Note: the PDK is modified. The flow below ran on ASAP7 with modified .lib files, in which the cells' delays, pin capacitances and power were randomly rescaled. The results are therefore not those of the original ASAP7. The other PDK files (.lef, .gds, wire RC) are unchanged.

<file path="config.mk">
export PLATFORM = asap7
export DESIGN_NAME = mips_cpu_lsu_ctrl
export DESIGN_NICKNAME = d
export VERILOG_FILES = /design/src/rtl/mips_lsu_pkg.sv /design/src/rtl/mips_cpu_lsu_load_align.sv /design/src/rtl/mips_cpu_lsu_ctrl.sv
export SDC_FILE = /design/constraint.sdc
export NUM_CORES = 1
export LEC_CHECK = 0
export ABC_CLOCK_PERIOD_IN_PS = 190
export BUFFER_PORTS_ARGS = -buffer_cell BUFx2_ASAP7_75t_R
export CAP_MARGIN = 20
export CORE_MARGIN = 2.5
export CORE_UTILIZATION = 39
export CORNER = TC
export DETAILED_ROUTE_END_ITERATION = 8
export GPL_ROUTABILITY_DRIVEN = 0
export PLACE_DENSITY = 0.75
export REMOVE_ABC_BUFFERS = 1
export SLEW_MARGIN = 20
export SYNTH_ARGS = -nofsm -noshare
export SYNTH_HDL_FRONTEND = slang
export SYNTH_SLANG_ARGS = --single-unit
export TC_NLDM_LIB_FILES = /design/modified/asap7sc7p5t_AO_RVT_TT_nldm_211120.lib /design/modified/asap7sc7p5t_INVBUF_RVT_TT_nldm_220122.lib /design/modified/asap7sc7p5t_OA_RVT_TT_nldm_211120.lib /design/modified/asap7sc7p5t_SIMPLE_RVT_TT_nldm_211120.lib /design/modified/asap7sc7p5t_SEQ_RVT_TT_nldm_220123.lib
</file>
<file path="constraint.sdc">
# times in ps, capacitances in fF
create_clock -name clk -period 190 [get_ports clk]
set_input_delay 38 -clock clk [delete_from_list [all_inputs] [get_ports clk]]
set_output_delay 38 -clock clk [all_outputs]
set_load 2 [all_outputs]
</file>
<file path="src/rtl/mips_lsu_pkg.sv">
// Shared types and decode helpers for the MIPS load/store unit controller.
package mips_lsu_pkg;

    typedef enum logic [2:0] {
        OP_LB  = 3'd0,
        OP_LBU = 3'd1,
        OP_LH  = 3'd2,
        OP_LHU = 3'd3,
        OP_LW  = 3'd4,
        OP_SB  = 3'd5,
        OP_SH  = 3'd6,
        OP_SW  = 3'd7
    } lsu_op_t;

    typedef enum logic [1:0] {
        ST_IDLE,
        ST_BUS,
        ST_RESP
    } lsu_state_t;

    function automatic logic lsu_is_store(input lsu_op_t op);
        return (op == OP_SB) || (op == OP_SH) || (op == OP_SW);
    endfunction

    function automatic logic [3:0] lsu_byteenable(input lsu_op_t op, input logic [1:0] addr);
        case (op)
            OP_LB, OP_LBU, OP_SB: return 4'b0001 << addr;
            OP_LH, OP_LHU, OP_SH: return addr[1] ? 4'b1100 : 4'b0011;
            default:              return 4'b1111;
        endcase
    endfunction

    function automatic logic lsu_misaligned(input lsu_op_t op, input logic [1:0] addr);
        case (op)
            OP_LH, OP_LHU, OP_SH: return addr[0];
            OP_LW, OP_SW:         return addr != 2'b00;
            default:              return 1'b0;
        endcase
    endfunction

    // Stores replicate the datum across every lane it could occupy; byteenable selects.
    function automatic logic [31:0] lsu_writedata(input lsu_op_t op, input logic [31:0] wdata);
        case (op)
            OP_SB:   return {4{wdata[7:0]}};
            OP_SH:   return {2{wdata[15:0]}};
            default: return wdata;
        endcase
    endfunction

endpackage

</file>
<file path="src/rtl/mips_cpu_lsu_load_align.sv">
// Load data alignment: shifts the addressed lane down and sign/zero-extends it.
module mips_cpu_lsu_load_align
    import mips_lsu_pkg::*;
(
    input  logic [31:0] readdata,
    input  logic [1:0]  addr,
    input  lsu_op_t     op,
    output logic [31:0] data
);

    logic [31:0] shifted;

    always_comb begin
        shifted = readdata >> {addr, 3'b000};
        data    = '0;
        case (op)
            OP_LB:   data = {{24{shifted[7]}}, shifted[7:0]};
            OP_LBU:  data = {24'h000000, shifted[7:0]};
            OP_LH:   data = {{16{shifted[15]}}, shifted[15:0]};
            OP_LHU:  data = {16'h0000, shifted[15:0]};
            OP_LW:   data = readdata;
            default: data = '0;
        endcase
    end

endmodule

</file>
<file path="src/rtl/mips_cpu_lsu_ctrl.sv">
// Load/store unit controller: sequences one request at a time onto an Avalon-style
// data bus, holding it across waitrequest, and returns extended load data.
module mips_cpu_lsu_ctrl
    import mips_lsu_pkg::*;
#(
    parameter int ADDR_W = 32,
    parameter int DATA_W = 32
) (
    input  logic              clk,
    input  logic              reset_n,
    input  logic              req_valid,
    output logic              req_ready,
    input  logic [2:0]        req_op,
    input  logic [ADDR_W-1:0] req_addr,
    input  logic [DATA_W-1:0] req_wdata,
    output logic              rsp_valid,
    output logic [DATA_W-1:0] rsp_rdata,
    output logic              rsp_err,
    output logic [ADDR_W-1:0] mem_address,
    output logic              mem_read,
    output logic              mem_write,
    output logic [3:0]        mem_byteenable,
    output logic [DATA_W-1:0] mem_writedata,
    input  logic [DATA_W-1:0] mem_readdata,
    input  logic              mem_waitrequest
);

    lsu_state_t  state;
    lsu_op_t     op_q;
    logic [1:0]  addr_lo_q;
    lsu_op_t     req_op_t;
    logic [31:0] load_data;

    assign req_op_t  = lsu_op_t'(req_op);
    assign req_ready = (state == ST_IDLE);

    mips_cpu_lsu_load_align u_load_align (
        .readdata (mem_readdata),
        .addr     (addr_lo_q),
        .op       (op_q),
        .data     (load_data)
    );

    always_ff @(posedge clk or negedge reset_n) begin
        if (!reset_n) begin
            state          <= ST_IDLE;
            op_q           <= OP_LB;
            addr_lo_q      <= '0;
            rsp_valid      <= 1'b0;
            rsp_rdata      <= '0;
            rsp_err        <= 1'b0;
            mem_address    <= '0;
            mem_read       <= 1'b0;
            mem_write      <= 1'b0;
            mem_byteenable <= '0;
            mem_writedata  <= '0;
        end else begin
            case (state)
                ST_IDLE: begin
                    if (req_valid) begin
                        op_q      <= req_op_t;
                        addr_lo_q <= req_addr[1:0];
                        // Misaligned requests skip the bus entirely and answer next cycle.
                        if (lsu_misaligned(req_op_t, req_addr[1:0])) begin
                            state     <= ST_RESP;
                            rsp_valid <= 1'b1;
                            rsp_err   <= 1'b1;
                            rsp_rdata <= '0;
                        end else begin
                            state          <= ST_BUS;
                            mem_address    <= {req_addr[ADDR_W-1:2], 2'b00};
                            mem_byteenable <= lsu_byteenable(req_op_t, req_addr[1:0]);
                            mem_writedata  <= lsu_writedata(req_op_t, req_wdata);
                            mem_read       <= !lsu_is_store(req_op_t);
                            mem_write      <= lsu_is_store(req_op_t);
                        end
                    end
                end
                ST_BUS: begin
                    if (!mem_waitrequest) begin
                        state          <= ST_RESP;
                        mem_read       <= 1'b0;
                        mem_write      <= 1'b0;
                        mem_byteenable <= '0;
                        rsp_valid      <= 1'b1;
                        rsp_err        <= 1'b0;
                        rsp_rdata      <= load_data;
                    end
                end
                ST_RESP: begin
                    state     <= ST_IDLE;
                    rsp_valid <= 1'b0;
                    rsp_err   <= 1'b0;
                    rsp_rdata <= '0;
                end
                default: state <= ST_IDLE;
            endcase
        end
    end

endmodule

</file>
<file path="asap7_excerpts/config.mk">
# From asap7/config.mk (excerpt)
# The design's config.mk overrides what is set with ?=.
export DONT_USE_CELLS          = *x1p*_ASAP7* *xp*_ASAP7*
export DONT_USE_CELLS          += SDF* ICG*
export MIN_ROUTING_LAYER       ?= M2
export MIN_CLK_ROUTING_LAYER   ?= M4
export MAX_ROUTING_LAYER       ?= M7
</file>
<file path="asap7_excerpts/tech.lef">
# From asap7/lef/asap7_tech_1x_201209.lef (excerpt)
LAYER M1
  TYPE ROUTING ;
  DIRECTION VERTICAL ;
  PITCH 0.036 ;
  WIDTH 0.018 ;
END M1
LAYER M2
  TYPE ROUTING ;
  DIRECTION HORIZONTAL ;
  WIDTH 0.018 ;
  PITCH 0.045 0.036 ;
END M2
LAYER M3
  TYPE ROUTING ;
  DIRECTION VERTICAL ;
  PITCH 0.036 ;
  WIDTH 0.018 ;
END M3
LAYER M4
  TYPE ROUTING ;
  DIRECTION HORIZONTAL ;
  PITCH 0.048 ;
  WIDTH 0.024 ;
END M4
LAYER M5
  TYPE ROUTING ;
  DIRECTION VERTICAL ;
  PITCH 0.048 ;
  WIDTH 0.024 ;
END M5
LAYER M6
  TYPE ROUTING ;
  DIRECTION HORIZONTAL ;
  PITCH 0.064 ;
  WIDTH 0.032 ;
END M6
LAYER M7
  TYPE ROUTING ;
  DIRECTION VERTICAL ;
  PITCH 0.064 ;
  WIDTH 0.032 ;
  TYPE ROUTING ;
  DIRECTION VERTICAL ;
END M7
# From asap7/lef/asap7sc7p5t_28_R_1x_220121a.lef (excerpt)
SITE asap7sc7p5t
  CLASS CORE ;
  SIZE 0.054 BY 0.270 ;
END asap7sc7p5t
</file>
<file path="asap7_excerpts/setRC.tcl">
# From asap7/setRC.tcl (excerpt)
# kohm/um and fF/um, for estimates until the routed wires are extracted.
set_layer_rc -layer M2 -resistance 4.62311E-02 -capacitance 1.84542E-01
set_layer_rc -layer M3 -resistance 3.63251E-02 -capacitance 1.53955E-01
set_layer_rc -layer M4 -resistance 2.03083E-02 -capacitance 1.89434E-01
set_layer_rc -layer M5 -resistance 1.93005E-02 -capacitance 1.71593E-01
set_layer_rc -layer M6 -resistance 1.18619E-02 -capacitance 1.76146E-01
set_layer_rc -layer M7 -resistance 1.25311E-02 -capacitance 1.47030E-01
set_wire_rc -signal -resistance 3.23151E-02 -capacitance 1.73323E-01
set_wire_rc -clock -resistance 5.13971E-02 -capacitance 1.44549E-01
</file>
<file path="asap7_excerpts/modified/cells.lib">
/* modified .lib: these are not the original PDK's values */
/* Excerpt of the modified library that the flow read. Cells: for some kinds of gate, the type with
   the most instances after synthesis of run 1. It also covers part of the worst setup path after
   layout of run 1. Some of that path's arcs have their delay table, with only the index points near
   the path's slews and loads. Of an arc's conditions, only those that set its delay on the path are
   kept. Further tables are examples, with their first few index points only. All files have the
   units and conditions of the first. Other cells, attributes and tables are omitted. */
/* /design/modified/asap7sc7p5t_AO_RVT_TT_nldm_211120.lib (modified) */
library (asap7sc7p5t_AO_RVT_TT_nldm_211120) {
  delay_model : table_lookup;
  capacitive_load_unit (1,ff);
  leakage_power_unit : "1pW";
  time_unit : "1ps";
  voltage_unit : "1V";
  input_threshold_pct_fall : 50;
  input_threshold_pct_rise : 50;
  nom_voltage : 0.7;
  output_threshold_pct_fall : 50;
  output_threshold_pct_rise : 50;
  slew_lower_threshold_pct_fall : 10;
  slew_lower_threshold_pct_rise : 10;
  slew_upper_threshold_pct_fall : 90;
  slew_upper_threshold_pct_rise : 90;
  lu_table_template (delay_template_7x7_x1) {
    variable_1 : input_net_transition;
    variable_2 : total_output_net_capacitance;
  }
  power_lut_template (power_template_7x7_x1) {
    variable_1 : input_transition_time;
    variable_2 : total_output_net_capacitance;
  }
  cell (AO211x2_ASAP7_75t_R) {
    area : 0.23328;
    pin (Y) {
      direction : output;
      function : "(A1 * A2) + (B) + (C)";
      max_capacitance : 92.16;
      timing () {
        related_pin : "B";
        timing_sense : positive_unate;
        timing_type : combinational;
        when : "(A1 * !A2 * !C)";
        cell_rise (delay_template_7x7_x1) {
          index_1 ("5, 10");
          index_2 ("1.44, 2.88");
          values ( \
            "17.5806, 20.4028", \
            "18.8812, 21.6968" \
          );
        }
      }
    }
    pin (A1) {
      direction : input;
      capacitance : 0.877512;
    }
    pin (A2) {
      direction : input;
      capacitance : 0.826818;
    }
    pin (B) {
      direction : input;
      capacitance : 0.79553;
    }
    pin (C) {
      direction : input;
      capacitance : 0.834073;
    }
  }
  cell (AO21x1_ASAP7_75t_R) {
    area : 0.08748;
    leakage_power () {
      value : 115.266;
    }
    pin (Y) {
      direction : output;
      function : "(A1 * A2) + (B)";
      max_capacitance : 46.08;
      internal_power () {
        related_pin : "B";
        when : "(!A1 * !A2)";
        rise_power (power_template_7x7_x1) {
          index_1 ("5, 10");
          index_2 ("0.72, 1.44");
          values ( \
            "0.105115, 0.109331", \
            "0.100788, 0.104766" \
          );
        }
      }
    }
    pin (A1) {
      direction : input;
      capacitance : 0.539344;
    }
    pin (A2) {
      direction : input;
      capacitance : 0.552919;
    }
    pin (B) {
      direction : input;
      capacitance : 0.553615;
    }
  }
  cell (AO221x1_ASAP7_75t_R) {
    area : 0.1458;
    pin (Y) {
      direction : output;
      function : "(A1 * A2) + (B1 * B2) + (C)";
      max_capacitance : 46.08;
      timing () {
        related_pin : "C";
        timing_sense : positive_unate;
        timing_type : combinational;
        when : "(A1 * !A2 * !B1 * !B2)";
        cell_rise (delay_template_7x7_x1) {
          index_1 ("5, 10, 20");
          index_2 ("0.72, 1.44");
          values ( \
            "13.6757, 16.1775", \
            "15.0452, 17.5436", \
            "17.6334, 20.1191" \
          );
        }
      }
    }
    pin (A1) {
      direction : input;
      capacitance : 0.457753;
    }
    pin (A2) {
      direction : input;
      capacitance : 0.424478;
    }
    pin (B1) {
      direction : input;
      capacitance : 0.502301;
    }
    pin (B2) {
      direction : input;
      capacitance : 0.470405;
    }
    pin (C) {
      direction : input;
      capacitance : 0.467208;
    }
  }
}
/* /design/modified/asap7sc7p5t_INVBUF_RVT_TT_nldm_220122.lib (modified) */
library (asap7sc7p5t_INVBUF_RVT_TT_nldm_211120) {
  lu_table_template (delay_template_7x7_x1) {
    variable_1 : input_net_transition;
    variable_2 : total_output_net_capacitance;
  }
  cell (BUFx2_ASAP7_75t_R) {
    area : 0.0729;
    leakage_power () {
      value : 120.055;
    }
    pin (Y) {
      direction : output;
      function : "A";
      max_capacitance : 92.16;
    }
    pin (A) {
      direction : input;
      capacitance : 0.523593;
    }
  }
  cell (BUFx6f_ASAP7_75t_R) {
    area : 0.1458;
    pin (Y) {
      direction : output;
      function : "A";
      max_capacitance : 184.32;
      timing () {
        related_pin : "A";
        timing_sense : positive_unate;
        timing_type : combinational;
        cell_rise (delay_template_7x7_x1) {
          index_1 ("10, 20");
          index_2 ("5.76, 11.52");
          values ( \
            "11.8669, 14.5498", \
            "13.9433, 16.6151" \
          );
        }
      }
    }
    pin (A) {
      direction : input;
      capacitance : 1.17881;
    }
  }
  cell (INVx1_ASAP7_75t_R) {
    area : 0.04374;
    leakage_power () {
      value : 41.4386;
    }
    pin (Y) {
      direction : output;
      function : "!A";
      max_capacitance : 46.08;
      timing () {
        related_pin : "A";
        timing_sense : negative_unate;
        timing_type : combinational;
        cell_rise (delay_template_7x7_x1) {
          index_1 ("5, 10, 20");
          index_2 ("0.72, 1.44, 2.88");
          values ( \
            "6.14736, 8.75871, 13.8622", \
            "7.74243, 10.3382, 15.4085", \
            "10.3179, 13.5891, 18.8365" \
          );
        }
      }
    }
    pin (A) {
      direction : input;
      capacitance : 0.557935;
    }
  }
}
/* /design/modified/asap7sc7p5t_OA_RVT_TT_nldm_211120.lib (modified) */
library (asap7sc7p5t_OA_RVT_TT_nldm_211120) {
  lu_table_template (delay_template_7x7_x1) {
    variable_1 : input_net_transition;
    variable_2 : total_output_net_capacitance;
  }
  cell (OA211x2_ASAP7_75t_R) {
    area : 0.11664;
    pin (Y) {
      direction : output;
      function : "(A1 * B * C) + (A2 * B * C)";
      max_capacitance : 92.16;
      timing () {
        related_pin : "A2";
        timing_sense : positive_unate;
        timing_type : combinational;
        cell_rise (delay_template_7x7_x1) {
          index_1 ("10, 20");
          index_2 ("1.44, 2.88, 5.76");
          values ( \
            "23.9798, 27.6624, 33.8011", \
            "26.6916, 30.402, 36.5341" \
          );
        }
      }
    }
    pin (A1) {
      direction : input;
      capacitance : 0.575949;
    }
    pin (A2) {
      direction : input;
      capacitance : 0.609951;
    }
    pin (B) {
      direction : input;
      capacitance : 0.464698;
    }
    pin (C) {
      direction : input;
      capacitance : 0.477256;
    }
  }
  cell (OA21x2_ASAP7_75t_R) {
    area : 0.10206;
    leakage_power () {
      value : 115.584;
    }
    pin (Y) {
      direction : output;
      function : "(A1 * B) + (A2 * B)";
      max_capacitance : 92.16;
    }
    pin (A1) {
      direction : input;
      capacitance : 0.654527;
    }
    pin (A2) {
      direction : input;
      capacitance : 0.690171;
    }
    pin (B) {
      direction : input;
      capacitance : 0.675732;
    }
  }
}
/* /design/modified/asap7sc7p5t_SIMPLE_RVT_TT_nldm_211120.lib (modified) */
library (asap7sc7p5t_SIMPLE_RVT_TT_nldm_211120) {
  lu_table_template (delay_template_7x7_x1) {
    variable_1 : input_net_transition;
    variable_2 : total_output_net_capacitance;
  }
  power_lut_template (power_template_7x7_x1) {
    variable_1 : input_transition_time;
    variable_2 : total_output_net_capacitance;
  }
  cell (AND2x2_ASAP7_75t_R) {
    area : 0.08748;
    leakage_power () {
      value : 130.314;
    }
    pin (Y) {
      direction : output;
      function : "(A * B)";
      max_capacitance : 92.16;
      internal_power () {
        related_pin : "B";
        rise_power (power_template_7x7_x1) {
          index_1 ("5, 10");
          index_2 ("1.44, 2.88");
          values ( \
            "0.213618, 0.223289", \
            "0.209492, 0.219057" \
          );
        }
      }
    }
    pin (A) {
      direction : input;
      capacitance : 0.526825;
    }
    pin (B) {
      direction : input;
      capacitance : 0.573691;
    }
  }
  cell (AND4x1_ASAP7_75t_R) {
    area : 0.10206;
    pin (Y) {
      direction : output;
      function : "(A * B * C * D)";
      max_capacitance : 46.08;
      timing () {
        related_pin : "D";
        timing_sense : positive_unate;
        timing_type : combinational;
        cell_rise (delay_template_7x7_x1) {
          index_1 ("10, 20, 40");
          index_2 ("0.72, 1.44");
          values ( \
            "30.1919, 34.3103", \
            "31.7348, 35.8465", \
            "34.3096, 38.4757" \
          );
        }
      }
    }
    pin (A) {
      direction : input;
      capacitance : 0.648136;
    }
    pin (B) {
      direction : input;
      capacitance : 0.602248;
    }
    pin (C) {
      direction : input;
      capacitance : 0.598741;
    }
    pin (D) {
      direction : input;
      capacitance : 0.618879;
    }
  }
  cell (NAND2x1_ASAP7_75t_R) {
    area : 0.08748;
    leakage_power () {
      value : 66.6019;
    }
    pin (Y) {
      direction : output;
      function : "(!A) + (!B)";
      max_capacitance : 46.08;
      timing () {
        related_pin : "A";
        timing_sense : negative_unate;
        timing_type : combinational;
        cell_rise (delay_template_7x7_x1) {
          index_1 ("5, 10");
          index_2 ("0.72, 1.44");
          values ( \
            "6.64134, 8.53843", \
            "7.7392, 9.69856" \
          );
        }
      }
    }
    pin (A) {
      direction : input;
      capacitance : 1.17832;
    }
    pin (B) {
      direction : input;
      capacitance : 1.17849;
    }
  }
  cell (NOR2x1_ASAP7_75t_R) {
    area : 0.08748;
    leakage_power () {
      value : 48.4171;
    }
    pin (Y) {
      direction : output;
      function : "(!A * !B)";
      max_capacitance : 46.08;
      timing () {
        related_pin : "A";
        timing_sense : negative_unate;
        timing_type : combinational;
        cell_rise (delay_template_7x7_x1) {
          index_1 ("5, 10");
          index_2 ("0.72, 1.44, 2.88");
          values ( \
            "5.31779, 6.92535, 10.0923", \
            "6.17932, 7.79957, 10.9829" \
          );
        }
      }
    }
    pin (A) {
      direction : input;
      capacitance : 0.781061;
    }
    pin (B) {
      direction : input;
      capacitance : 0.7934;
    }
  }
  cell (OR2x2_ASAP7_75t_R) {
    area : 0.08748;
    leakage_power () {
      value : 64.58;
    }
    pin (Y) {
      direction : output;
      function : "(A) + (B)";
      max_capacitance : 92.16;
      timing () {
        related_pin : "A";
        timing_sense : positive_unate;
        timing_type : combinational;
        cell_rise (delay_template_7x7_x1) {
          index_1 ("5, 10");
          index_2 ("1.44, 2.88, 5.76");
          values ( \
            "13.0831, 15.4687, 19.7362", \
            "14.3305, 16.7274, 20.9969" \
          );
        }
      }
    }
    pin (A) {
      direction : input;
      capacitance : 0.471247;
    }
    pin (B) {
      direction : input;
      capacitance : 0.484311;
    }
  }
  cell (TIEHIx1_ASAP7_75t_R) {
    area : 0.04374;
    leakage_power () {
      value : 0.543636;
    }
    pin (H) {
      direction : output;
      function : "1";
    }
  }
  cell (XNOR2x2_ASAP7_75t_R) {
    area : 0.16038;
    leakage_power () {
      value : 122.999;
    }
    pin (Y) {
      direction : output;
      function : "(A * B) + (!A * !B)";
      max_capacitance : 92.16;
      timing () {
        related_pin : "A";
        timing_sense : positive_unate;
        timing_type : combinational;
        when : "B";
        cell_rise (delay_template_7x7_x1) {
          index_1 ("5, 10");
          index_2 ("1.44, 2.88");
          values ( \
            "14.3002, 16.7136", \
            "15.0542, 17.4673" \
          );
        }
      }
    }
    pin (A) {
      direction : input;
      capacitance : 0.797577;
    }
    pin (B) {
      direction : input;
      capacitance : 0.771085;
    }
  }
}
/* /design/modified/asap7sc7p5t_SEQ_RVT_TT_nldm_220123.lib (modified) */
library (asap7sc7p5t_SEQ_RVT_TT_nldm_220123) {
  lu_table_template (delay_template_7x7) {
    variable_1 : input_net_transition;
    variable_2 : total_output_net_capacitance;
  }
  power_lut_template (passive_power_template_7x1) {
    variable_1 : input_transition_time;
  }
  cell (DFFASRHQNx1_ASAP7_75t_R) {
    area : 0.37908;
    leakage_power () {
      value : 259.7;
    }
    pin (QN) {
      direction : output;
      function : "IQN";
      max_capacitance : 46.08;
      timing () {
        related_pin : "CLK";
        timing_sense : non_unate;
        timing_type : rising_edge;
        cell_rise (delay_template_7x7) {
          index_1 ("20, 40, 80");
          index_2 ("1.44, 2.88, 5.76");
          values ( \
            "41.2508, 46.9629, 56.412", \
            "44.9781, 50.6976, 60.1493", \
            "50.2728, 55.9922, 65.4439" \
          );
        }
      }
    }
    pin (CLK) {
      direction : input;
      capacitance : 0.513818;
      internal_power () {
        when : "(!D * !RESETN * !SETN * !QN)";
        rise_power (passive_power_template_7x1) {
          index_1 ("5, 10");
          values ( \
            "0.234972, 0.232415" \
          );
        }
      }
    }
    pin (D) {
      direction : input;
      capacitance : 0.623464;
    }
    pin (RESETN) {
      direction : input;
      capacitance : 0.821167;
    }
    pin (SETN) {
      direction : input;
      capacitance : 1.19819;
    }
    ff (IQN,IQNN) {
      clear : "!SETN";
      clocked_on : "CLK";
      next_state : "!D";
      preset : "!RESETN";
    }
  }
}
</file>
# results with the modified .lib
## After elaboration in Yosys (flattened, before gate mapping)

Cells that the tools add are included.

- Bitwise gates (word level): 1
- Equal/unequal tests: 17
- Reductions and logical operators: 17
- Muxes and demuxes: 31
- Shift-type cells: 2

Operators with widths:

| operator | count |
|---|---|
| $pmux 32 s5 | 1 |
| $mux 32 | 3 |
| $pmux 32 s3 | 1 |
| $pmux 32 s2 | 1 |
| $shr 32x5->16 | 1 |
| $mux 4 | 4 |
| $pmux 4 s2 | 2 |
| $eq 3x3->1 const B | 5 |
| $eq 3x2->1 const B | 4 |
| $mux 1 | 10 |
| $reduce_and 4->1 | 2 |
| $eq 3x1->1 const B | 2 |
| $logic_not 3->1 | 2 |
| $mux 2 | 3 |
| $ne 2x2->1 const B | 3 |
| $pmux 1 s2 | 3 |
| $pmux 1 s3 | 2 |
| $reduce_or 3->1 | 2 |
| $pmux 2 s2 | 1 |
| $reduce_and 2->1 | 2 |
| $reduce_bool 2->1 | 2 |
| $shl 1x2->4 const A | 1 |
| $reduce_and 3->1 | 1 |
| $reduce_bool 3->1 | 1 |
| other kinds (8) | 9 |

- Word-level logic and storage cells: 79
- Register bits: 109
- Input port bits: 103
- Output and inout bits: 105

## Depth between registers and ports, before layout

Gate-level depths: netlist of run 1.

- Word-level depth: 8
- Gate-level depth with buffers: 8
- Gate-level depth less buffers: 5

## Modules after synthesis

A second synthesis of run 1 with hierarchy kept.

- Cell total of the unflattened synthesis: 726
- Area, all modules: 94.099 um^2

Modules (own cells, without submodules):

| module | times used | cells an instance | area each (um^2) | sequential area each (um^2) |
|---|---|---|---|---|
| mips_cpu_lsu_ctrl | 1 | 576 | 79.971 | 41.320 |
| mips_cpu_lsu_load_align | 1 | 150 | 14.128 | 0.000 |

## Worst setup path before layout of run 1

OpenSTA, ideal clock, no wires.

- Path kind: register to register
- From: reg addr_lo_q[0]
- To: reg rsp_rdata[15]
- Data required time: 184.3 ps
- Cell stages (with the launch flop): 8
- Arrival: 193.2 ps
- Period minus slack after synthesis: 199.0 ps
- Slack: -9.0 ps
- Path buffers: 2
- Path through: DFFASRHQNx1 BUFx6f AND2x2 AO21x1 OA21x2 OA211x2 BUFx6f AO221x2

- Cells in the longest elaborated chain, start to end: 4

Ends and longest elaborated chain:

| element | line | source |
|---|---|---|
| from (decl) | mips_cpu_lsu_ctrl.sv:30 | `logic [1:0] addr_lo_q;` |
| from (signal assigned) | mips_cpu_lsu_ctrl.sv:62 | `addr_lo_q <= req_addr[1:0];` |
| $shr 32x5->16 | mips_cpu_lsu_load_align.sv:14 | `shifted = readdata >> {addr, 3'b000};` |
| $pmux 32 s5 | mips_cpu_lsu_load_align.sv:16 | `case (op)` |
| $mux 32 | mips_cpu_lsu_ctrl.sv:80 | `if (!mem_waitrequest) begin` |
| $pmux 32 s3 | mips_cpu_lsu_ctrl.sv:58 | `case (state)` |
| to (signal assigned) | mips_cpu_lsu_ctrl.sv:87 | `rsp_rdata <= load_data;` |
| to (decl) | mips_cpu_lsu_ctrl.sv:17 | `output logic [DATA_W-1:0] rsp_rdata,` |

No other way between the ends. The select of a mux whose other input is x is not followed.
A chain may end at the register's enable or synchronous reset.

## Final worst setup path of run 1

- From: reg addr_lo_q[0]
- To: reg rsp_rdata[25]

Same word-level chain as after synthesis.

## Use of the excerpt's cells after synthesis of run 1

Instances and area:

| cell | count | area (um^2) |
|---|---|---|
| INVx1 | 125 | 5.468 |
| DFFASRHQNx1 | 109 | 41.320 |
| AO21x1 | 96 | 8.398 |
| AND2x2 | 77 | 6.736 |
| BUFx2 | 33 | 2.406 |
| OA21x2 | 25 | 2.552 |
| OR2x2 | 25 | 2.187 |
| NAND2x1 | 19 | 1.662 |
| AO221x1 | 18 | 2.624 |
| OA211x2 | 8 | 0.933 |
| NOR2x1 | 4 | 0.350 |
| AO211x2 | 3 | 0.700 |
| BUFx6f | 2 | 0.292 |
| AND4x1 | 2 | 0.204 |
| XNOR2x2 | 1 | 0.160 |
| TIEHIx1 | 1 | 0.044 |
| other types (13) | 73 | 8.515 |
| total | 621 | 84.549 |

## Cell delays on the worst setup path of the routed design of run 1

With extracted wires. A load is pins plus wire; the timer also models wire resistance, so a delay can differ from the table's value at that load.

- Path kind: register to register
- Clock arrival at the launching flip-flop: 41.9 ps

Arcs:

| cell | pins | edges | input wire delay (ps) | slew at the input (ps) | output load (fF) | cell delay (ps) | output arrival (ps) |
|---|---|---|---|---|---|---|---|
| DFFASRHQNx1 | CLK to QN | rise to rise | 0.0 | 22.1 | 4.26 | 51.8 | 93.7 |
| AND2x2 | A to Y | rise to rise | 0.3 | 35.3 | 0.90 | 24.5 | 118.4 |
| AO211x2 | B to Y | rise to rise | 0.1 | 9.8 | 2.01 | 19.9 | 138.4 |
| AND4x1 | D to Y | rise to rise | 0.2 | 12.2 | 0.72 | 30.5 | 169.1 |
| OA211x2 | A2 to Y | rise to rise | 0.1 | 14.2 | 1.86 | 26.2 | 195.3 |
| BUFx6f | A to Y | rise to rise | 0.1 | 14.5 | 7.75 | 13.0 | 208.5 |
| AO221x1 | C to Y | rise to rise | 1.9 | 12.1 | 0.86 | 16.0 | 226.4 |

- Arrival: 226.5 ps
- Data required time: 220.2 ps
- Slack: -6.3 ps

# results with the modified .lib
==> summary.txt, run 1 <==
STA
  – Achievable Freq: 5.09 GHz
  – Worst-Margin Slew: 182 ps
  – Final hold viol count: 0
  – Min Clock Period, post-route: 196 ps
  – Final setup fails: 17
  – Max_slew headroom: 0.432
  – PnR worst setup slack: -6.29 ps
  – Period utilisation layout: 1.03
  – Setup_tns: -79.3 ps
  – Slew Viols, Final: 0
  – Clock Skews: 3.30 ps
  – RSZ-0062 raised after global routing: true

Clock network
  – # H-tree levels: 3
  – CTS max path bufs: 2
  – Total CTS buffers: 9
  – Reg clk slew, reported paths: 28 ps
  – TritonCTS clock tree: built
  – Clk root buf: BUFx4
  – CTS Sinks: 109
  – Later-pin clock latency in the skew report: 42 ps

Power and ir drop
  – Psw: 1.36 mW
  – Sw Share: 0.387
  – Int Pwr: 2.16 mW
  – Pleak: 68.9 nW
  – Gate power share: 0.592
  – Clock network power share: 0.113
  – Power Dens Cells: 31400 nW/um2
  – Seq pwr share: 0.295
  – Worst VDD drop: 9.17 mV

GRT
  – Number of global-route vias before repair: 6376
  – Pin count of the biggest net entering global routing: 76
  – Global route overflow: 0
  – First-pass GRT wire length: 3620 um
  – Overall Global Routing Usage: 0.0741

Yosys
  – Mapped Area: 84.5 um2
  – Synth top area share: 0.489
  – Largest cells by area after synthesis: DFFASRHQNx1 (49%), AO21x1 (9.9%), AND2x2 (8.0%)
  – Syn. warnings: 1
  – Post-synth cell types: 29
  – Mean area per synthesized cell: 0.136 um2
  – Synth area leader: DFFASRHQNx1
  – Synth Register Bits: 109
  – Sequential share of the synthesized area: 0.489
  – Synth Instances: 621

Worst setup path
  – Worst Path Buf+Inv: 1
  – Critical R2R Launch: addr_lo_q[0]
  – Cell chain of the critical path: AND2x2 > AO211x2 > AND4x1 > OA211x2 > BUFx6f > AO221x1
  – CP Class: flop to flop
  – CP max-delay cell: DFFASRHQNx1
  – CP endpoint: rsp_rdata[25]
  – R2r worst-path depth: 6
  – WP data required: 220 ps
  – WP data arrival: 227 ps
  – Worst setup SP type: flop
  – FF-to-FF setup slack: -6 ps
  – FF-to-FF End: rsp_rdata[25]
  – CP Max Fanout: 11
  – Crit path depth: 6
  – Setup crit start: addr_lo_q[0]
  – Crit. End Element: flop
  – CP peak stage delay: 52 ps
  – Largest delay contributor family on the critical path: compound AO/OA/AOI/OAI gates

Floorplanning
  – # rows: 53
  – Core ar.: 209 um2
  – Die Y: 19.7 um
  – Starting Density: 0.404
  – DIE AREA: 389 um2
  – Die Wd: 19.7 um
  – Io pins: 208

Finish
  – Fillers: 1108
  – Synthesis-to-finish area growth: 32.6%
  – Final Cell Area: 112 um2
  – Leading cell type in the layout, fill and taps excluded: BUFx2
  – N_diodes: 0
  – Layout cell share with drive strength beyond 1: 0.447
  – Commonest cells after routing, fill and taps aside: BUFx2 (206), INVx1 (125), DFFASRHQNx1 (109), TIEHIx1 (109), AO21x1 (96)
  – Final net count: 1059

Worst hold path
  – WHS Path Cells: 2
  – Min-delay src: req_addr[30]
  – Hold WC Path Type: input port to flop

Route
  – DR iter-0 viols: 257
  – Via density: 6.56
  – Routed Antenna Nets: 0
  – Drt pass-1 iters: 4
  – Vias post-DR: 7004
  – Post-Route WL: 2460 um
  – # DRC: 0
  – WL/cell: 2.31 um
  – DR WL M4: 286 um
  – WL M3: 1100 um
  – WL M2: 768 um

Status
  – Status: finished with violations
  – Violated checks: setup timing

Place
  – DP Area: 109 um2
  – DP Wirelength: 1960 um
  – IO buf count: 205

Run
  – Total of max-cap violations: 0
state kept, by name, indices dropped and copies added (netlist names):
| register | cells |
|---|---|
| mem_byteenable | 4 |
| rsp_rdata | 32 |
| rsp_err | 1 |
| mem_write | 1 |
| mem_read | 1 |
| op_q | 3 |
| mem_address | 30 |
| rsp_valid | 1 |
| mem_writedata | 32 |
| addr_lo_q | 2 |
| state | 2 |
worst min-delay path by stage:
stage	slack (ps)	end
after floorplan	24	addr_lo_q[0]
after global placement	39	rsp_valid
after detailed placement	40	rsp_valid
after CTS	5	mem_address[13]
after global routing	2	mem_address[15]
final	4	mem_address[30]
synth_stat cells:
cell	count
TIELOx1	1
BUFx6f	2
AO211x2	3
AOI211x1	2
AO22x1	5
AO221x2	7
INVx1	125
AOI21x1	1
AO222x2	7
OR2x2	25
AOI22x1	1
TIEHIx1	1
AO21x1	96
AO32x1	19
OA21x2	25
XNOR2x2	1
AO221x1	18
AO21x2	1
INVx2	2
AND4x1	2
DFFASRHQNx1	109
NOR2x1	4
AND2x4	1
BUFx3	7
AND2x2	77
OA211x2	8
AND3x1	19
BUFx2	33
NAND2x1	19
kinds of logic after synthesis:
family | after synthesis | synth area share
simple gates | 147 | 0.153
other cells | 2 | 0.00103
flops | 109 | 0.489
compound gates | 193 | 0.250
xor+xnor | 1 | 0.00190
buf+inv | 169 | 0.105
routing by layer:
| metal | global-route usage | share of wire | vias to the layer above |
|---|---|---|---|
| M7 | 0 | 0 | - |
| M1 | - | - | 2598 |
| M3 | 0.140 | 0.44 | 533 |
| M5 | 0.0542 | 0.13 | 0 |
| M6 | 0 | 0 | 0 |
| M4 | 0.0328 | 0.12 | 189 |
| M2 | 0.140 | 0.31 | 3684 |
power by group through the flow:
stage               registers (mW)  clock network, mW  logic (mW)
floorplan                     1.09                  0        1.32
global placement              1.05                  0        2.04
detailed placement            1.06                  0        2.05
CTS                           1.04              0.402        2.08
global route                  1.05              0.422        2.19
finish                        1.04              0.397        2.08
area by class of cell:
| type | count | area [um2] | area share |
|---|---|---|---|
| Multi-Input combinational cell | 341 | 34.5 | 0.308 |
| Clock buffer | 9 | 0.919 | 0.00819 |
| Inverter | 127 | 5.58 | 0.0498 |
| Tap cell | 106 | 3.09 | 0.0276 |
| Sequential cell | 109 | 41.3 | 0.369 |
| Tie cell | 111 | 4.86 | 0.0433 |
| Timing Repair Buffer | 257 | 20.4 | 0.182 |
| Clock inverter | 7 | 1.44 | 0.0129 |
repair_timing:
action                                  4_1_cts  5_1_grt
gates cloned                                  0        1
resized for setup                             3        5
endpoints found under the setup margin       24       42
hold buffers                                  0        1
pin swaps                                     0       10
hold endpoints to repair                      0        1
setup buffers                                 3        1
metrics by stage:
stage               worst slack [ps]  hold slack, ps   util  instances  power, mW
floorplan                       -105            23.8      -        688       2.41
detailed placement             -7.64            39.8  0.519       1045       3.11
global placement               -4.13            38.7  0.519       1045       3.09
CTS                            -5.36            5.48  0.533       1064       3.52
finish                         -6.29            4.28  0.535       1067       3.52
global route                   -11.0            2.41  0.535       1067       3.67
(Power assumes the default switching activity.)
==> run 2: changes to the inputs <==
--- a/config.mk
+++ b/config.mk
@@ -5,7 +5,7 @@
 export SDC_FILE = /design/constraint.sdc
 export NUM_CORES = 1
 export LEC_CHECK = 0
-export ABC_CLOCK_PERIOD_IN_PS = 190
+export ABC_CLOCK_PERIOD_IN_PS = 200
 export BUFFER_PORTS_ARGS = -buffer_cell BUFx2_ASAP7_75t_R
 export CAP_MARGIN = 20
 export CORE_MARGIN = 2.5
@@ -13,7 +13,7 @@
 export CORNER = TC
 export DETAILED_ROUTE_END_ITERATION = 8
 export GPL_ROUTABILITY_DRIVEN = 0
-export PLACE_DENSITY = 0.75
+export PLACE_DENSITY = 0.72
 export REMOVE_ABC_BUFFERS = 1
 export SLEW_MARGIN = 20
 export SYNTH_ARGS = -nofsm -noshare
==> constraint.sdc (replaced) <==
# times in ps, capacitances in fF
create_clock -name clk -period 200 [get_ports clk]
set_input_delay 40 -clock clk [delete_from_list [all_inputs] [get_ports clk]]
set_output_delay 40 -clock clk [all_outputs]
set_load 2 [all_outputs]
# results with the modified .lib
==> summary.txt, run 2 (same netlist as run 1, synthesis figures left out) <==
Route
  – WL/cell: 2.31 um (about the same)
  – Drt pass-1 iters: 4 (unchanged)
  – Routed Antenna Nets: 0 (unchanged)
  – # DRC: 0 (unchanged)
  – Via density: 6.52 (-0.73%)
  – Post-Route WL: 2430 um (-1.1%)
  – Vias post-DR: 6868 (-1.9%)
  – DR iter-0 viols: 148 (-42%)

Status
  – Violated checks: setup timing
  – Status: finished with violations

GRT
  – Number of global-route vias before repair: 6354 (-0.35%)
  – Pin count of the biggest net entering global routing: 68 (-11%)
  – Overall Global Routing Usage: 0.0740 (about the same)
  – First-pass GRT wire length: 3620 um (+0.17%)
  – Global route overflow: 0 (unchanged)

STA
  – Worst-Margin Slew: 110 ps (-72.2 ps)
  – Achievable Freq: 4.90 GHz (-3.9%)
  – Final hold viol count: 0 (unchanged)
  – Min Clock Period, post-route: 204 ps (+7.96 ps)
  – Slew Viols, Final: 0 (unchanged)
  – Max_slew headroom: 0.657 (+0.226)
  – RSZ-0062 raised after global routing: false
  – Final setup fails: 5 (-12)
  – PnR worst setup slack: -4.26 ps (+2.04 ps)
  – Period utilisation layout: 1.02 (-0.0118)
  – Clock Skews: 3.96 ps (+0.662 ps)
  – Setup_tns: -19.2 ps (+60.1 ps)

Floorplanning
  – Die Wd: 19.7 um (unchanged)
  – Io pins: 208 (unchanged)
  – Core ar.: 209 um2 (unchanged)
  – Die Y: 19.7 um (unchanged)
  – # rows: 53 (unchanged)
  – Starting Density: 0.404 (unchanged)
  – DIE AREA: 389 um2 (unchanged)

Clock network
  – Later-pin clock latency in the skew report: 43 ps (about the same)
  – Clk root buf: BUFx4
  – TritonCTS clock tree: built
  – CTS Sinks: 109 (unchanged)
  – CTS max path bufs: 2 (unchanged)
  – Reg clk slew, reported paths: 27 ps (about the same)
  – # H-tree levels: 3 (unchanged)
  – Hold_buf cts: 0 (unchanged)
  – Total CTS buffers: 9 (unchanged)

Power and ir drop
  – Pleak: 67.6 nW (-2.0%)
  – Worst VDD drop: 7.27 mV (-21%)
  – Power Dens Cells: 29600 nW/um2 (-5.6%)

Finish
  – Synthesis-to-finish area growth: 31.7%
  – Leading cell type in the layout, fill and taps excluded: BUFx2
  – Final Util: 0.532 (-0.00362)
  – Fillers: 1148 (+3.6%)
  – Registers with the most flip-flops: mem_writedata: 32 flops, rsp_rdata: 32 flops, mem_address: 30 flops
  – Multi-input logic area: 34.4 um2 (-0.17%)
  – Layout cell share with drive strength beyond 1: 0.440 (-0.00758)
  – N_diodes: 0 (unchanged)
  – Final net count: 1046 (-1.2%)
  – Commonest cells after routing, fill and taps aside: BUFx2 (205), INVx1 (125), DFFASRHQNx1 (109), TIEHIx1 (109), AO21x1 (96)
  – FF/Latch Area: 41.3 um2 (unchanged)

Worst hold path
  – Hold WC Path Type: input port to flop

Worst setup path
  – WP data required: 239 ps (+19 ps)
  – FF-to-FF setup slack: -4 ps (+2 ps)
  – CP Max Fanout: 28 (+17)
  – Crit. End Element: flop
  – Worst setup SP type: flop
  – CP Class: flop to flop
  – WP data arrival: 243 ps (+17 ps)

Place
  – IO buf count: 205 (unchanged)
  – DP Wirelength: 1930 um (-1.6%)

Run
  – Total of max-cap violations: 0 (unchanged)
run 2: path summary, 6_finish.rpt:
kind                                   start               to  depth (start not counted)
worst max-delay path            addr_lo_q[0]     rsp_rdata[5]                          8
worst min-delay path            req_addr[19]  mem_address[19]                          2
worst max register to register  addr_lo_q[0]     rsp_rdata[5]                          8
worst min register to register     rsp_valid        rsp_valid                          1
max in group asynchronous            reset_n    rsp_rdata[23]                          2
min in group asynchronous            reset_n  mem_address[15]                          2
run 2: power by group:
| group | internal [mW] | switching [mW] |
|---|---|---|
| logic | 1.02 | 0.906 |
| registers | 0.879 | 0.102 |
| clock network | 0.115 | 0.274 |
| total | 2.02 | 1.28 |
run 2: critical path, stage by stage (launching register included):
cell	delay (ps)
DFFASRHQNx1	39
BUFx3	15
BUFx3	12
BUFx6f	13
AND2x4	30
AO21x1	16
OR2x2	15
AO32x1	23
AO32x1	24
run 2: area by class of cell:
class                           instances  area share
Sequential cell                       109       0.371
Multi-Input combinational cell        341       0.309
Timing Repair Buffer                  244       0.173
Inverter                              127      0.0502
Tie cell                              111      0.0436
Tap cell                              106      0.0278
Clock inverter                          7      0.0172
Clock buffer                            9     0.00825
run 2: through the flow:
step	hold slack (ps)	total power, mW	std cells	cell area [um2]	setup WS (ps)
final	7.00	3.30	1054	111	-4.26
after detailed placement	39.1	2.94	1036	108	-0.991
after global routing	2.28	3.45	1054	111	0.0366
after global placement	38.4	2.92	1036	108	1.37
after floorplan	25.8	2.29	688	86.0	-94.7
after CTS	6.80	3.33	1054	111	5.95
run 2: routing by layer:
metal,track usage,routed length (um),part of all wire,vias up
M7,0,0,0,-
M6,0,0,0,0
M5,0.0550,304,0.12,2
M4,0.0327,304,0.12,173
M3,0.136,1050,0.43,491
M2,0.143,772,0.32,3629
M1,-,-,-,2573
run 2: what timing repair did:
action / 4_1_cts / 5_1_grt
resized for setup: 0 / 3
setup buffers: 2 / 0
setup endpoints to repair: 14 / 5
pin swaps: 0 / 0
==> run 3: changes to the inputs <==
--- a/config.mk
+++ b/config.mk
@@ -11,12 +11,15 @@
 export CORE_MARGIN = 2.5
 export CORE_UTILIZATION = 39
 export CORNER = TC
+export CTS_BUF_LIST = BUFx4_ASAP7_75t_R
 export DETAILED_ROUTE_END_ITERATION = 8
 export GPL_ROUTABILITY_DRIVEN = 0
-export PLACE_DENSITY = 0.72
+export PLACE_DENSITY = 0.61
 export REMOVE_ABC_BUFFERS = 1
 export SLEW_MARGIN = 20
 export SYNTH_ARGS = -nofsm -noshare
 export SYNTH_HDL_FRONTEND = slang
+export SYNTH_HIERARCHICAL = 1
+export SYNTH_MINIMUM_KEEP_SIZE = 0
 export SYNTH_SLANG_ARGS = --single-unit
 export TC_NLDM_LIB_FILES = /design/modified/asap7sc7p5t_AO_RVT_TT_nldm_211120.lib /design/modified/asap7sc7p5t_INVBUF_RVT_TT_nldm_220122.lib /design/modified/asap7sc7p5t_OA_RVT_TT_nldm_211120.lib /design/modified/asap7sc7p5t_SIMPLE_RVT_TT_nldm_211120.lib /design/modified/asap7sc7p5t_SEQ_RVT_TT_nldm_220123.lib
# results with the modified .lib
==> summary.txt, run 3 <==
Status
  – Status: completed

Power and ir drop
  – Power Dens Cells: 29500 nW/um2 (-0.41%)
  – PnR Total Power: 3.48 mW (+5.4%)
  – Gate power share: 0.598 (+0.013)
  – Worst VDD drop: 8.25 mV (+13%)
  – Sw Share: 0.404 (+0.0154)
  – Int Pwr: 2.07 mW (+2.7%)
  – Seq pwr share: 0.288 (-0.009)
  – Clock network power share: 0.114 (-0.004)
  – Psw: 1.40 mW (+9.5%)
  – Pleak: 73.4 nW (+8.6%)

Worst setup path
  – Largest delay contributor family on the critical path: buffers and inverters
  – R2r worst-path depth: 8 (unchanged)
  – FF-to-FF setup slack: 9 ps (+13 ps)
  – CP Class: flop to flop
  – CP peak stage delay: 46 ps (+7 ps)
  – CP max-delay cell: DFFASRHQNx1
  – Crit. End Element: flop
  – Worst setup SP type: flop
  – CP Max Fanout: 16 (-43%)
  – FF-to-FF End: rsp_rdata[25]
  – WP data arrival: 229 ps (-14 ps)
  – Worst Path Buf+Inv: 4 (+1)
  – Crit-path most repeated cell: AO32x1
  – Critical R2R Launch: addr_lo_q[1]
  – WP data required: 238 ps (about the same)
  – Cell chain of the critical path: INVx2 > BUFx3 > INVx3 > AND3x1 > AO32x1 > BUFx6f > OR3x1 > AO32x1

Yosys
  – Ys flop type: DFFASRHQNx1
  – Post-synth cell types: 35 (+21%)
  – Largest cells by area after synthesis: DFFASRHQNx1 (44%), AND2x2 (7.6%), INVx1 (6.3%)
  – Mapped Area: 94.1 um2 (+11%)
  – Mean area per synthesized cell: 0.130 um2 (-4.8%)
  – Synth top area share: 0.439 (-0.0496)
  – Top-count cell post-synth: INVx1
  – Synth area leader: DFFASRHQNx1
  – Synth Instances: 726 (+17%)
  – Synth top cells by count: INVx1 (135), DFFASRHQNx1 (109), AND2x2 (82), BUFx2 (71), AO32x1 (44)
  – Sequential share of the synthesized area: 0.439 (-0.0496)
  – Fraction of registers with async set/reset: 1.00 (unchanged)
  – Syn. warnings: 33 (+32)
  – Synth Register Bits: 109 (unchanged)

Finish
  – Leading cell type in the layout, fill and taps excluded: BUFx2
  – FF/Latch Area: 41.3 um2 (unchanged)
  – Fillers: 1331 (+16%)
  – Multi-input logic area: 39.3 um2 (+14%)
  – Non-Filler Instances: 1131 (+7.3%)
  – Final net count: 1117 (+6.8%)
  – Registers with the most flip-flops: mem_writedata: 32 flops, rsp_rdata: 32 flops, mem_address: 30 flops
  – Final Util: 0.504 (-0.0273)
  – Commonest cells after routing, fill and taps aside: BUFx2 (205), INVx1 (134), DFFASRHQNx1 (109), TIEHIx1 (109), AND2x2 (82)
  – Synthesis-to-finish area growth: 25.2%
  – Layout cell share with drive strength beyond 1: 0.447 (+0.00664)
  – N_diodes: 0 (unchanged)

GRT
  – Pin count of the biggest net entering global routing: 35 (-49%)
  – First-pass GRT wire length: 3950 um (+9.1%)
  – Global route overflow: 0 (unchanged)
  – Overall Global Routing Usage: 0.0736 (-0.000400)
  – Number of global-route vias before repair: 6842 (+7.7%)

Worst hold path
  – Hold WC Path Type: input port to asynchronous set/reset pin

STA
  – Min Clock Period, post-route: 191 ps (-13.4 ps)
  – PnR worst setup slack: 9.11 ps (+13.4 ps)
  – Worst-Margin Slew: 72.7 ps (-36.9 ps)
  – Slew Viols, Final: 0 (unchanged)
  – Hold Slack: 2.82 ps (-4.18 ps)
  – RSZ-0062 raised after global routing: false
  – Clock Skews: 4.05 ps (+0.0854 ps)
  – Final hold viol count: 0 (unchanged)
  – Achievable Freq: 5.24 GHz (+7.0%)
  – Max_slew headroom: 0.773 (+0.115)
  – Period utilisation layout: 0.954 (-0.0668)
  – Final setup fails: 0 (-5)

Clock network
  – TritonCTS clock tree: built
  – Post-CTS setup buffer count: 0 (-2)
  – Total CTS buffers: 9 (unchanged)
  – Clk root buf: BUFx4
  – CTS max path bufs: 2 (unchanged)
  – Reg clk slew, reported paths: 26 ps (about the same)
  – # H-tree levels: 3 (unchanged)
  – Later-pin clock latency in the skew report: 43 ps (about the same)
  – CTS Sinks: 109 (unchanged)

Floorplanning
  – # rows: 56 (+5.7%)
  – Starting Density: 0.403 (-0.000772)
  – Io pins: 208 (unchanged)
  – DIE AREA: 422 um2 (+8.4%)
  – Die Wd: 20.5 um (+4.1%)
  – Die Y: 20.5 um (+4.1%)
  – Core ar.: 234 um2 (+12%)

Route
  – Post-Route WL: 2640 um (+8.3%)
  – # DRC: 0 (unchanged)
  – Drt pass-1 iters: 4 (unchanged)
  – WL/cell: 2.33 um (+0.96%)
  – Routed Antenna Nets: 0 (unchanged)
  – Vias post-DR: 7428 (+8.2%)
  – DR iter-0 viols: 171 (+16%)
  – Via density: 6.57 (+0.79%)

Place
  – Pre-CTS setup slack: 7.00 ps (+7.99 ps)
  – DP Wirelength: 2080 um (+8.1%)
  – IO buf count: 205 (unchanged)
  – Placed Instances: 1115 (+7.6%)

Run
  – Total of max-cap violations: 0 (unchanged)
[run 3: cell types whose count changed in the layout (fill, tap and decap cells not counted), moves of 12 or more]
cell | before | now
AO21x2 | 1 | 40
AO221x1 | 18 | 0
OA21x2 | 25 | 6
AO32x1 | 19 | 44
OR3x1 | 0 | 35
AND3x1 | 19 | 7
OA211x2 | 8 | 26
AOI21x1 | 1 | 26
AO21x1 | 96 | 38
OR2x2 | 25 | 10
[run 3: through the flow]
step | instance area [um2] | setup TNS, ps
after detailed placement | 115 | 0
after CTS | 118 | 0
after floorplan | 91.6 | -12187
final | 118 | 0
after global routing | 118 | 0
after global placement | 115 | 0
[run 3: cell families (layout without fill, tap and decap cells)]
| logic type | after synthesis | count (layout) | share of synthesized area |
|---|---|---|---|
| AOI/OAI and AO/OA | 202 | 202 | 0.238 |
| xor gates and xnor gates | 1 | 1 | 0.00186 |
| buffers and inverters | 227 | 411 | 0.143 |
| DFF | 109 | 109 | 0.439 |
| other | 2 | 111 | 0.000930 |
| and+or+nand+nor | 185 | 185 | 0.178 |
[run 3: how the worst max path moves through the flow]
stage                             from                 to  slack [ps]  cells past startpoint
final                     addr_lo_q[1]      rsp_rdata[25]           9                      8
after global routing      addr_lo_q[1]      rsp_rdata[31]           2                      8
after CTS                 addr_lo_q[1]      rsp_rdata[31]           4                      8
after detailed placement   req_addr[0]  mem_writedata[11]           7                      8
after global placement       req_op[1]    mem_address[20]           9                      8
after floorplan               state[0]    mem_address[10]        -178                      4
[run 3: timing repair]
action	in CTS	in global routing
resized for setup	0	1
hold buffers	0	0
endpoints found under the setup margin	0	15
[run 3: routing by layer]
metal,routed length [um],vias to the layer above,GRT usage
M3,1100,454,0.127
M1,-,2802,-
M4,273,171,0.0318
M6,0,0,0
M5,329,4,0.0564
M2,934,3997,0.151
M7,0,-,0
[run 3: final cells by class]
| class | count | area share |
|---|---|---|
| sequential | 109 | 0.351 |
| multi-input combinational | 388 | 0.333 |
| timing repair buffer | 257 | 0.173 |
| inverter | 138 | 0.0521 |
| tie | 111 | 0.0412 |
| tap | 112 | 0.0277 |
| clock inverter | 7 | 0.0135 |
| clock buffer | 9 | 0.00780 |
[run 3: power by group through the flow]
stage                     registers [mW]  logic, mW  clock network (mW)
after global placement              1.02       2.10                   0
final                               1.00       2.08               0.395
after CTS                           1.00       2.11               0.402
after detailed placement            1.02       2.10                   0
after global routing                1.02       2.19               0.419
after floorplan                     1.01       1.40                   0
[run 3: worst reg2reg max path, delay by kind of cell, from the launching register on]
family / cells / stage delay [ps]
AOI/OAI and AO/OA: 2 / 48
and+or+nand+nor: 2 / 42
buffers and inverters: 4 / 51
DFF: 1 / 46
